--- config.mk ---
export PLATFORM = ihp-sg13g2
export DESIGN_NAME = reg_bus_arbiter
export DESIGN_NICKNAME = d
export VERILOG_FILES = /design/src/rtl/reg_bus_arbiter.sv
export SDC_FILE = /design/constraint.sdc
export NUM_CORES = 1
export LEC_CHECK = 0
export BUFFER_PORTS_ARGS = -buffer_cell sg13g2_buf_4
export CAP_MARGIN = 10
export CORE_MARGIN = 18
export CORE_UTILIZATION = 52
export DETAILED_ROUTE_END_ITERATION = 8
export PLACE_DENSITY = 0.89
export SLEW_MARGIN = 0
export SYNTH_ARGS = -nofsm -noshare
export SYNTH_HDL_FRONTEND = slang
export SYNTH_SLANG_ARGS = --single-unit
export TNS_END_PERCENT = 50
--- constraint.sdc ---
create_clock -name clk -period 1.6 [get_ports clk]
set_input_delay 0.08 -clock clk [delete_from_list [all_inputs] [get_ports clk]]
set_output_delay 0.08 -clock clk [all_outputs]
set_load 0.05 [all_outputs]
--- src/rtl/reg_bus_arbiter.sv ---
`default_nettype none
// ============================================================================
// Module      : reg_bus_arbiter
// Description : Two-master arbiter for the 8-bit register bus (SPI path and
//               packet engine). Define REG_ARB_SPI_PRIO_EN for fixed port-0
//               priority; otherwise ties are resolved round-robin.
// Revision    : 1.0 - initial release
// ============================================================================
module reg_bus_arbiter #(
  parameter int            AW       = 7,
  parameter int            DW       = 8,
  parameter int            RD_LAT   = 1,
  parameter logic [AW-1:0] ADDR_MAX = 7'h1F
) (
  input  logic          clk,
  input  logic          reset,
  input  logic          req0,
  input  logic          req1,
  input  logic          we0,
  input  logic          we1,
  input  logic [AW-1:0] addr0,
  input  logic [AW-1:0] addr1,
  input  logic [DW-1:0] wdata0,
  input  logic [DW-1:0] wdata1,
  output logic          ack0,
  output logic          ack1,
  output logic          err0,
  output logic          err1,
  output logic [DW-1:0] rdata0,
  output logic [DW-1:0] rdata1,
  output logic [AW-1:0] bus_addr,
  output logic          bus_we,
  output logic          bus_re,
  output logic [DW-1:0] bus_wdata,
  input  logic [DW-1:0] bus_rdata,
  output logic          busy,
  output logic          owner
);

  typedef enum logic [1:0] {
    S_IDLE   = 2'd0,
    S_ISSUE  = 2'd1,
    S_RDWAIT = 2'd2,
    S_DONE   = 2'd3
  } state_t;

  localparam logic [2:0]    C_CNT_LAST = 3'(RD_LAT - 1);
  localparam logic [DW-1:0] C_ERR_DATA = {DW{1'b1}};

  state_t        r_state, w_state_nxt;
  logic          w_req0, w_req1, w_any, w_pick, w_addr_ok;
  logic          r_owner, r_we, r_err;
  logic [AW-1:0] r_addr;
  logic [DW-1:0] r_wdata;
  logic [2:0]    r_cnt;
  logic          r_ack0, r_ack1, r_err0, r_err1;
  logic [DW-1:0] r_rdata0, r_rdata1;
  logic [AW-1:0] r_bus_addr;
  logic [DW-1:0] r_bus_wdata;
  logic          r_bus_we, r_bus_re;

  // A master still holds req during its ack cycle; mask it so it is not re-granted.
  assign w_req0    = req0 & ~r_ack0;
  assign w_req1    = req1 & ~r_ack1;
  assign w_any     = w_req0 | w_req1;
  assign w_addr_ok = (r_addr <= ADDR_MAX);

`ifdef REG_ARB_SPI_PRIO_EN
  assign w_pick = ~w_req0;
`else
  logic w_tie, r_tie, r_last_winner;

  assign w_tie  = w_req0 & w_req1;
  assign w_pick = w_tie ? ~r_last_winner : w_req1;

  // Only contested grants move the pointer, so the loser of a tie wins the next one.
  always_ff @(posedge clk or posedge reset) begin
    if (reset) begin
      r_tie         <= 1'b0;
      r_last_winner <= 1'b1;
    end else begin
      if (r_state == S_IDLE && w_any) r_tie <= w_tie;
      if (r_state == S_DONE && r_tie) r_last_winner <= r_owner;
    end
  end
`endif

  always_ff @(posedge clk or posedge reset) begin
    if (reset) r_state <= S_IDLE;
    else       r_state <= w_state_nxt;
  end

  always_comb begin
    w_state_nxt = r_state;
    case (r_state)
      S_IDLE:   if (w_any) w_state_nxt = S_ISSUE;
      S_ISSUE:  w_state_nxt = (r_we || !w_addr_ok) ? S_DONE : S_RDWAIT;
      S_RDWAIT: if (r_cnt == C_CNT_LAST) w_state_nxt = S_DONE;
      S_DONE:   w_state_nxt = S_IDLE;
      default:  w_state_nxt = S_IDLE;
    endcase
  end

  always_ff @(posedge clk or posedge reset) begin
    if (reset) begin
      r_owner     <= 1'b0;
      r_we        <= 1'b0;
      r_err       <= 1'b0;
      r_addr      <= '0;
      r_wdata     <= '0;
      r_cnt       <= '0;
      r_ack0      <= 1'b0;
      r_ack1      <= 1'b0;
      r_err0      <= 1'b0;
      r_err1      <= 1'b0;
      r_rdata0    <= '0;
      r_rdata1    <= '0;
      r_bus_addr  <= '0;
      r_bus_wdata <= '0;
      r_bus_we    <= 1'b0;
      r_bus_re    <= 1'b0;
    end else begin
      r_ack0   <= 1'b0;
      r_ack1   <= 1'b0;
      r_err0   <= 1'b0;
      r_err1   <= 1'b0;
      r_bus_we <= 1'b0;
      r_bus_re <= 1'b0;
      case (r_state)
        S_IDLE: begin
          if (w_any) begin
            r_owner <= w_pick;
            r_we    <= w_pick ? we1    : we0;
            r_addr  <= w_pick ? addr1  : addr0;
            r_wdata <= w_pick ? wdata1 : wdata0;
            r_err   <= 1'b0;
          end
        end
        S_ISSUE: begin
          r_cnt <= '0;
          if (w_addr_ok) begin
            r_bus_addr <= r_addr;
            r_bus_we   <= r_we;
            r_bus_re   <= ~r_we;
            if (r_we) r_bus_wdata <= r_wdata;
          end else begin
            r_err <= 1'b1;
          end
        end
        S_RDWAIT: r_cnt <= r_cnt + 3'd1;
        S_DONE: begin
          // Read data is valid on the bus exactly in the DONE cycle.
          if (r_owner) begin
            r_ack1 <= 1'b1;
            r_err1 <= r_err;
            if (r_err)      r_rdata1 <= C_ERR_DATA;
            else if (!r_we) r_rdata1 <= bus_rdata;
          end else begin
            r_ack0 <= 1'b1;
            r_err0 <= r_err;
            if (r_err)      r_rdata0 <= C_ERR_DATA;
            else if (!r_we) r_rdata0 <= bus_rdata;
          end
        end
        default: ;
      endcase
    end
  end

  assign ack0      = r_ack0;
  assign ack1      = r_ack1;
  assign err0      = r_err0;
  assign err1      = r_err1;
  assign rdata0    = r_rdata0;
  assign rdata1    = r_rdata1;
  assign bus_addr  = r_bus_addr;
  assign bus_wdata = r_bus_wdata;
  assign bus_we    = r_bus_we;
  assign bus_re    = r_bus_re;
  assign busy      = (r_state != S_IDLE);
  assign owner     = r_owner;

endmodule
`default_nettype wire
==> impl_metrics.py, run 1 <==
metrics = {
    "synth": {
        "ys_top_cells_by_area": "dfrbpq_1 62%, mux2_1 17%, nor2_1 4.8%",
        "synth_comb_area_leader": "multiplexers",
        "synth_area_per_cell_um2": 22.63,
        "synth_cell_types": 30,
        "synthXorXnorAreaFrac": 0.002970,
        "synth-compound-area-share": 0.05530,
        "ys_warn_count": 1,
        "synth_fp_nets": 260,
        "netlist.area_leader.share": 0.6214,
        "synthMuxAreaShare": 0.1670,
        "synth_seq_cells": 62,
        "syn-cell-area_um2": 4888,
        "synth_top_area_cell": "dfrbpq_1",
        "netlist_instances": 216,
        "synth-simple-area-share": 0.1065,
        "ys_seq_area_frac": 0.6214,
    },
    "timing": {
        "setup_ws_ps": 423.1,
        "hold_viol": 0,
        "tightestPinTransition_ps": 379.5,
        "period_needed_ps": 1177,
        "fmax_ghz": 0.8497,
        "skew_ps": 5.426,
        "fin_tns_setup_ps": 0,
        "maxSlewHeadroom": 0.8486,
        "fin_crit_sh": 0.7356,
        "drv_fanout": 1,
        "hold_slack_ps": 42.08,
        "grt_setup_unrepaired": "false",
        "setup_viol": 0,
        "final_max_slew_viol_count": 0,
    },
    "grt": {
        "grt_pass1_vias": 2004,
        "grt_max_degree": 17,
        "grt_usage": 0.07792,
        "grt_first_pass_wirelength_um": 14590,
        "antenna_found_initial": 0,
        "grt_overflow": 0,
    },
    "clock_network": {
        "clk_latency_ps": 330,
        "cts.sinks": 62,
        "cts.path.max_buffers": 2,
        "clk_pin_slew_ps": 30,
        "cts_tree": "built",
        "cts-root-buf": "buf_4",
        "htree_levels": 4,
        "cts_made_buffers": 17,
    },
    "die": {
        "dieArea_um2": 17680,
        "start_util": 0.5361,
        "core_area_um2": 9117,
        "row_count": 25,
        "io_pins": 83,
        "taps": 0,
        "die_w_um": 133.0,
        "die_height_um": 133.0,
    },
    "finish": {
        "drive_gt1_frac": 0.3234,
        "n_antenna_cell": 0,
        "fill_cells": 350,
        "stdcell_count": 337,
        "final_common_cell": "buf_4",
        "fin_nets": 381,
        "post-route-util": 0.7232,
        "final_cell_mix": "83 x buf_4, 62 x dfrbpq_1, 45 x mux2_1",
        "syn2layout_area_growth_pct": 34.89,
    },
    "route": {
        "drc": 0,
        "wl_um": 9493,
        "wl_per_cell_um": 28.17,
        "dr.first_iter.drc_count": 150,
        "wl_metal3_um": 4322,
        "firstDrtPassIters": 4,
        "wl_metal4_um": 193,
        "drt-metal2-wl_um": 4977,
        "ant_nets": 0,
        "vias": 1932,
        "avgViaCountPerCell": 5.733,
    },
    "setup_path": {
        "end_kind": "flop",
        "crit_arrival_ps": 1380,
        "cp_max_fo": 7,
        "required_ps": 1810,
        "critPathKind": "reg -> reg",
        "cp-start-kind": "flop",
    },
    "power": {
        "peakVddDrop_v": 0.006347,
        "sw_frac_of_total": 0.2865,
        "p_per_area_nw_per_um2": 987.4,
        "power.share.clock": 0.180,
        "switching_power_w": 0.001865,
        "p_int_w": 0.004645,
        "p_seq_frac": 0.499,
        "pwr-share-comb": 0.321,
        "p_leak_nw": 224.7,
    },
    "placement": {
        "placedCellCount": 310,
        "dp_hpwl_um": 7245,
        "dp_slack_ps": 385.6,
        "gp_congestion": 0.5179,
        "port_buffers": 82,
    },
    "run_status": {
        "status": "finished, violations left",
        "violations": "max-fanout violations",
    },
    "worst_hold_path": {
        "worst_hold_path_type": "in -> reg",
    },
    "run": {
        "maxCapViolations": 0,
    },
}
through the flow:
| stage | total power (W) | cell area, um2 |
|---|---|---|
| 2_1_floorplan | 0.004677 | 4888 |
| 3_3_place_gp | 0.005277 | 6060 |
| 3_5_place_dp | 0.005346 | 6060 |
| 4_1_cts | 0.006545 | 6594 |
| 5_1_grt | 0.006805 | 6594 |
| 6_report | 0.006510 | 6594 |
critical path: stages (launching register included):
cell and delay, ps:
dfrbpq_1 210, nor2b_1 60, o21ai_1 320, buf_1 270, mux2_1 200
registers in the layout, indices dropped and copies added (netlist names), 2 cells and up:
register   flops
r_state        2
r_addr         7
rdata1         8
rdata0         8
bus_addr       7
bus_wdata      8
r_cnt          3
r_wdata        8
cell type report:
| class | count | area [um2] | area share |
|---|---|---|---|
| Clock inverter | 2 | 10.89 | 0.001651 |
| Multi-Input combinational cell | 136 | 1622 | 0.2460 |
| Sequential cell | 62 | 3037 | 0.4607 |
| Inverter | 7 | 39.92 | 0.006054 |
| Timing Repair Buffer | 113 | 1491 | 0.2262 |
| Clock buffer | 17 | 391.9 | 0.05944 |
worst paths after layout:
path                              from     endpoint  slack (ps)  cells after the start
setup reg to reg                  ack0    r_addr[3]         420                      4
hold / removal                    req0        r_tie          40                      5
max in group asynchronous        reset    rdata1[1]        1090                      4
min in group asynchronous        reset       bus_we          50                      2
setup / recovery                  ack0    r_addr[3]         420                      4
hold reg to reg            bus_addr[6]  bus_addr[6]         270                      1
timing repair:
action                                 4_1_cts  5_1_grt
setup buffers                                0        0
gates resized for setup                      0        0
endpoints found under the hold margin       15        0
hold buffers                                 8        0
Yosys cell counts:
master,number
nor2b_1,2
dfrbpq_1,62
nor4_1,1
nand2_2,1
inv_2,1
nor2_2,1
a22oi_1,1
buf_4,5
or2_1,1
buf_8,2
mux2_1,45
nand2b_1,1
nor2_1,32
xor2_1,1
and3_2,1
and2_1,5
buf_1,2
nand3b_1,1
o21ai_1,9
inv_1,6
nor3_1,1
nand2b_2,1
nand2_1,4
a21oi_1,18
nor2b_2,2
a221oi_1,1
nand3_1,6
buf_2,1
buf_16,1
nor3_2,1
routing by layer:
metal,vias to the layer above,track usage,part of all wire
Metal3,42,0.1229,0.46
Metal5,-,0,0
Metal4,0,0,0.020
Metal2,860,0.1981,0.52
Metal1,1030,-,-
power by group through the flow:
stage	Sequential [W]	Clock, W	Combinational (W)
5_1_grt	0.00330	0.00126	0.00224
2_1_floorplan	0.00373	0	0.000947
3_5_place_dp	0.00326	0	0.00208
6_report	0.00325	0.00117	0.00209
3_3_place_gp	0.00324	0	0.00203
4_1_cts	0.00325	0.00119	0.00211
cell families (layout without fill, tap and decap cells):
logic type | after synthesis | count (layout)
flops | 62 | 62
xor+xnor | 1 | 1
mux | 45 | 45
buf+inv | 18 | 139
simple gates | 61 | 61
compound gates | 29 | 29
No activity file was read; power rests on OpenSTA's default activity.
==> run 2: changes to the inputs <==
--- a/config.mk
+++ b/config.mk
@@ -8,9 +8,9 @@
 export BUFFER_PORTS_ARGS = -buffer_cell sg13g2_buf_4
 export CAP_MARGIN = 10
 export CORE_MARGIN = 18
-export CORE_UTILIZATION = 52
+export CORE_UTILIZATION = 47
 export DETAILED_ROUTE_END_ITERATION = 8
-export PLACE_DENSITY = 0.89
+export PLACE_DENSITY = 0.85
 export SLEW_MARGIN = 0
 export SYNTH_ARGS = -nofsm -noshare
 export SYNTH_HDL_FRONTEND = slang
==> constraint.sdc (replaced) <==
create_clock -name clk -period 1 [get_ports clk]
set_input_delay 0.05 -clock clk [delete_from_list [all_inputs] [get_ports clk]]
set_output_delay 0.05 -clock clk [all_outputs]
set_load 0.05 [all_outputs]
==> run 2 against run 1 <==
Net effect:
- maximum frequency up 17%
- setup slack got worse by 430 ps
- the flow finishes with violations (max-fanout violations, negative setup slack)
- combinational power increased by 72%
- routed wire length rose by 3.5%
- worst hold slack got worse by 28 ps
- critical path depth up 2
- non-clock buffer count increased by 27
- total power rose by 64%
- first-iteration DRC count fell by 19%
- die area up 7.7%
- highest routed layer is now Metal5
- final cell count rose by 8.0%
- via count up 4.3%
==> impl_metrics.py, run 2 (synthesis gave the netlist of run 1 again) <==
metrics = {
    "placement": {
        "dp_hpwl_um": 7355,
        "gp_congestion": 0.5334,
        "port_buffers": 82,
        "dp_slack_ps": -44.13,
    },
    "clock_network": {
        "clk_latency_ps": 330,
        "cts.sinks": 62,
        "cts.path.max_buffers": 2,
        "cts_tree": "built",
        "htree_levels": 4,
        "cts_made_buffers": 17,
        "clk_pin_slew_ps": 30,
        "cts-root-buf": "buf_4",
    },
    "run": {
        "maxCapViolations": 0,
    },
    "grt": {
        "antenna_found_initial": 0,
        "grt_pass1_vias": 2128,
        "grt_max_degree": 17,
        "grt_usage": 0.07262,
        "grt_first_pass_wirelength_um": 15020,
        "grt_overflow": 0,
    },
    "finish": {
        "fin_nets": 408,
        "drive_gt1_frac": 0.3407,
        "fill_cells": 415,
        "n_antenna_cell": 0,
        "register_area_um2": 3039,
        "final_cell_mix": "85 x buf_4, 61 x dfrbpq_1, 45 x mux2_1",
        "multiInputGateArea_um2": 1622,
        "syn2layout_area_growth_pct": 43.21,
        "final_common_cell": "buf_4",
        "post-route-util": 0.7032,
    },
    "die": {
        "core_area_um2": 9954,
        "taps": 0,
        "die_height_um": 138.0,
        "row_count": 26,
        "io_pins": 83,
        "start_util": 0.4911,
        "dieArea_um2": 19040,
        "die_w_um": 138.0,
    },
    "setup_path": {
        "crit_arrival_ps": 1220,
        "cp-start-kind": "flop",
        "critPathKind": "reg -> reg",
        "end_kind": "flop",
        "cp_max_fo": 5,
        "required_ps": 1210,
    },
    "run_status": {
        "status": "finished, violations left",
        "violations": "max-fanout violations, negative setup slack",
    },
    "worst_hold_path": {
        "worst_hold_path_type": "in -> reg",
    },
    "timing": {
        "period_needed_ps": 1007,
        "grt_setup_unrepaired": "true",
        "setup_viol": 2,
        "maxSlewHeadroom": 0.9072,
        "tightestPinTransition_ps": 232.8,
        "skew_ps": 4.378,
        "hold_viol": 0,
        "fin_crit_sh": 1.007,
        "drv_fanout": 1,
        "setup_ws_ps": -7.173,
        "fmax_ghz": 0.9929,
        "fin_tns_setup_ps": -9.573,
        "final_max_slew_viol_count": 0,
    },
    "power": {
        "peakVddDrop_v": 0.01790,
        "p_leak_nw": 256.3,
        "p_per_area_nw_per_um2": 1522,
    },
    "route": {
        "dr.first_iter.drc_count": 121,
        "wl_um": 9821,
        "drc": 0,
        "wl_per_cell_um": 26.98,
        "firstDrtPassIters": 4,
        "vias": 2016,
        "avgViaCountPerCell": 5.538,
        "ant_nets": 0,
    },
}
## run 2: routing by layer
layer | track usage | vias up | wire (um)
Metal1 | - | 1092 | -
Metal2 | 0.1834 | 902 | 5320
Metal3 | 0.1155 | 20 | 4372
Metal4 | 0 | 2 | 110
Metal5 | 0 | - | 17
## run 2: path summary, 6_finish.rpt
check / end / cells past startpoint / slack (ps) / start
max in group asynchronous: r_addr[1] / 5 / 260 / reset
max reg2reg: r_we / 6 / -7 / ack0
min: r_wdata[5] / 3 / 10 / wdata0[5]
min in group asynchronous: bus_we / 3 / 370 / reset
min reg2reg: bus_addr[5] / 1 / 270 / bus_addr[5]
max: r_we / 6 / -7 / ack0
## run 2: through the flow
step	std cells	hold slack, ps	power [W]	instance area [um2]
2_1_floorplan	216	189.9	0.007478	4890
3_3_place_gp	323	268.1	0.008581	6211
3_5_place_dp	323	268.8	0.008687	6211
4_1_cts	353	0.9157	0.01062	6775
5_1_grt	364	0.2421	0.01115	7000
6_report	364	13.76	0.01065	7000
## run 2: what timing repair did
| item | 4_1_cts | 5_1_grt |
|---|---|---|
| cloned | 0 | 0 |
| hold endpoints to repair | 18 | 6 |
| pin swaps | 0 | 2 |
| setup buffers | 2 | 1 |
| hold buffers | 9 | 10 |
| resized for setup | 0 | 9 |
| setup endpoints to repair | 16 | 33 |
## run 2: final cells by class
cell class | instances | share of cell area
sequential | 62 | 0.4342
multi-input combinational | 136 | 0.2317
inverter | 7 | 0.005962
timing repair buffer | 140 | 0.2706
clock inverter | 2 | 0.001555
clock buffer | 17 | 0.05599
## run 2: critical path, stage by stage (launching register included)
cell,delay [ps]
dfrbpq_1,170
nand2b_2,110
o21ai_1,90
buf_2,140
buf_8,100
mux2_1,160
mux2_1,120
## run 2: where the power goes
group	total (W)	switching, W	internal, W
combinational	0.00360	0.00191	0.00170
clock	0.00188	0.000671	0.00121
sequential	0.00517	0.000431	0.00474
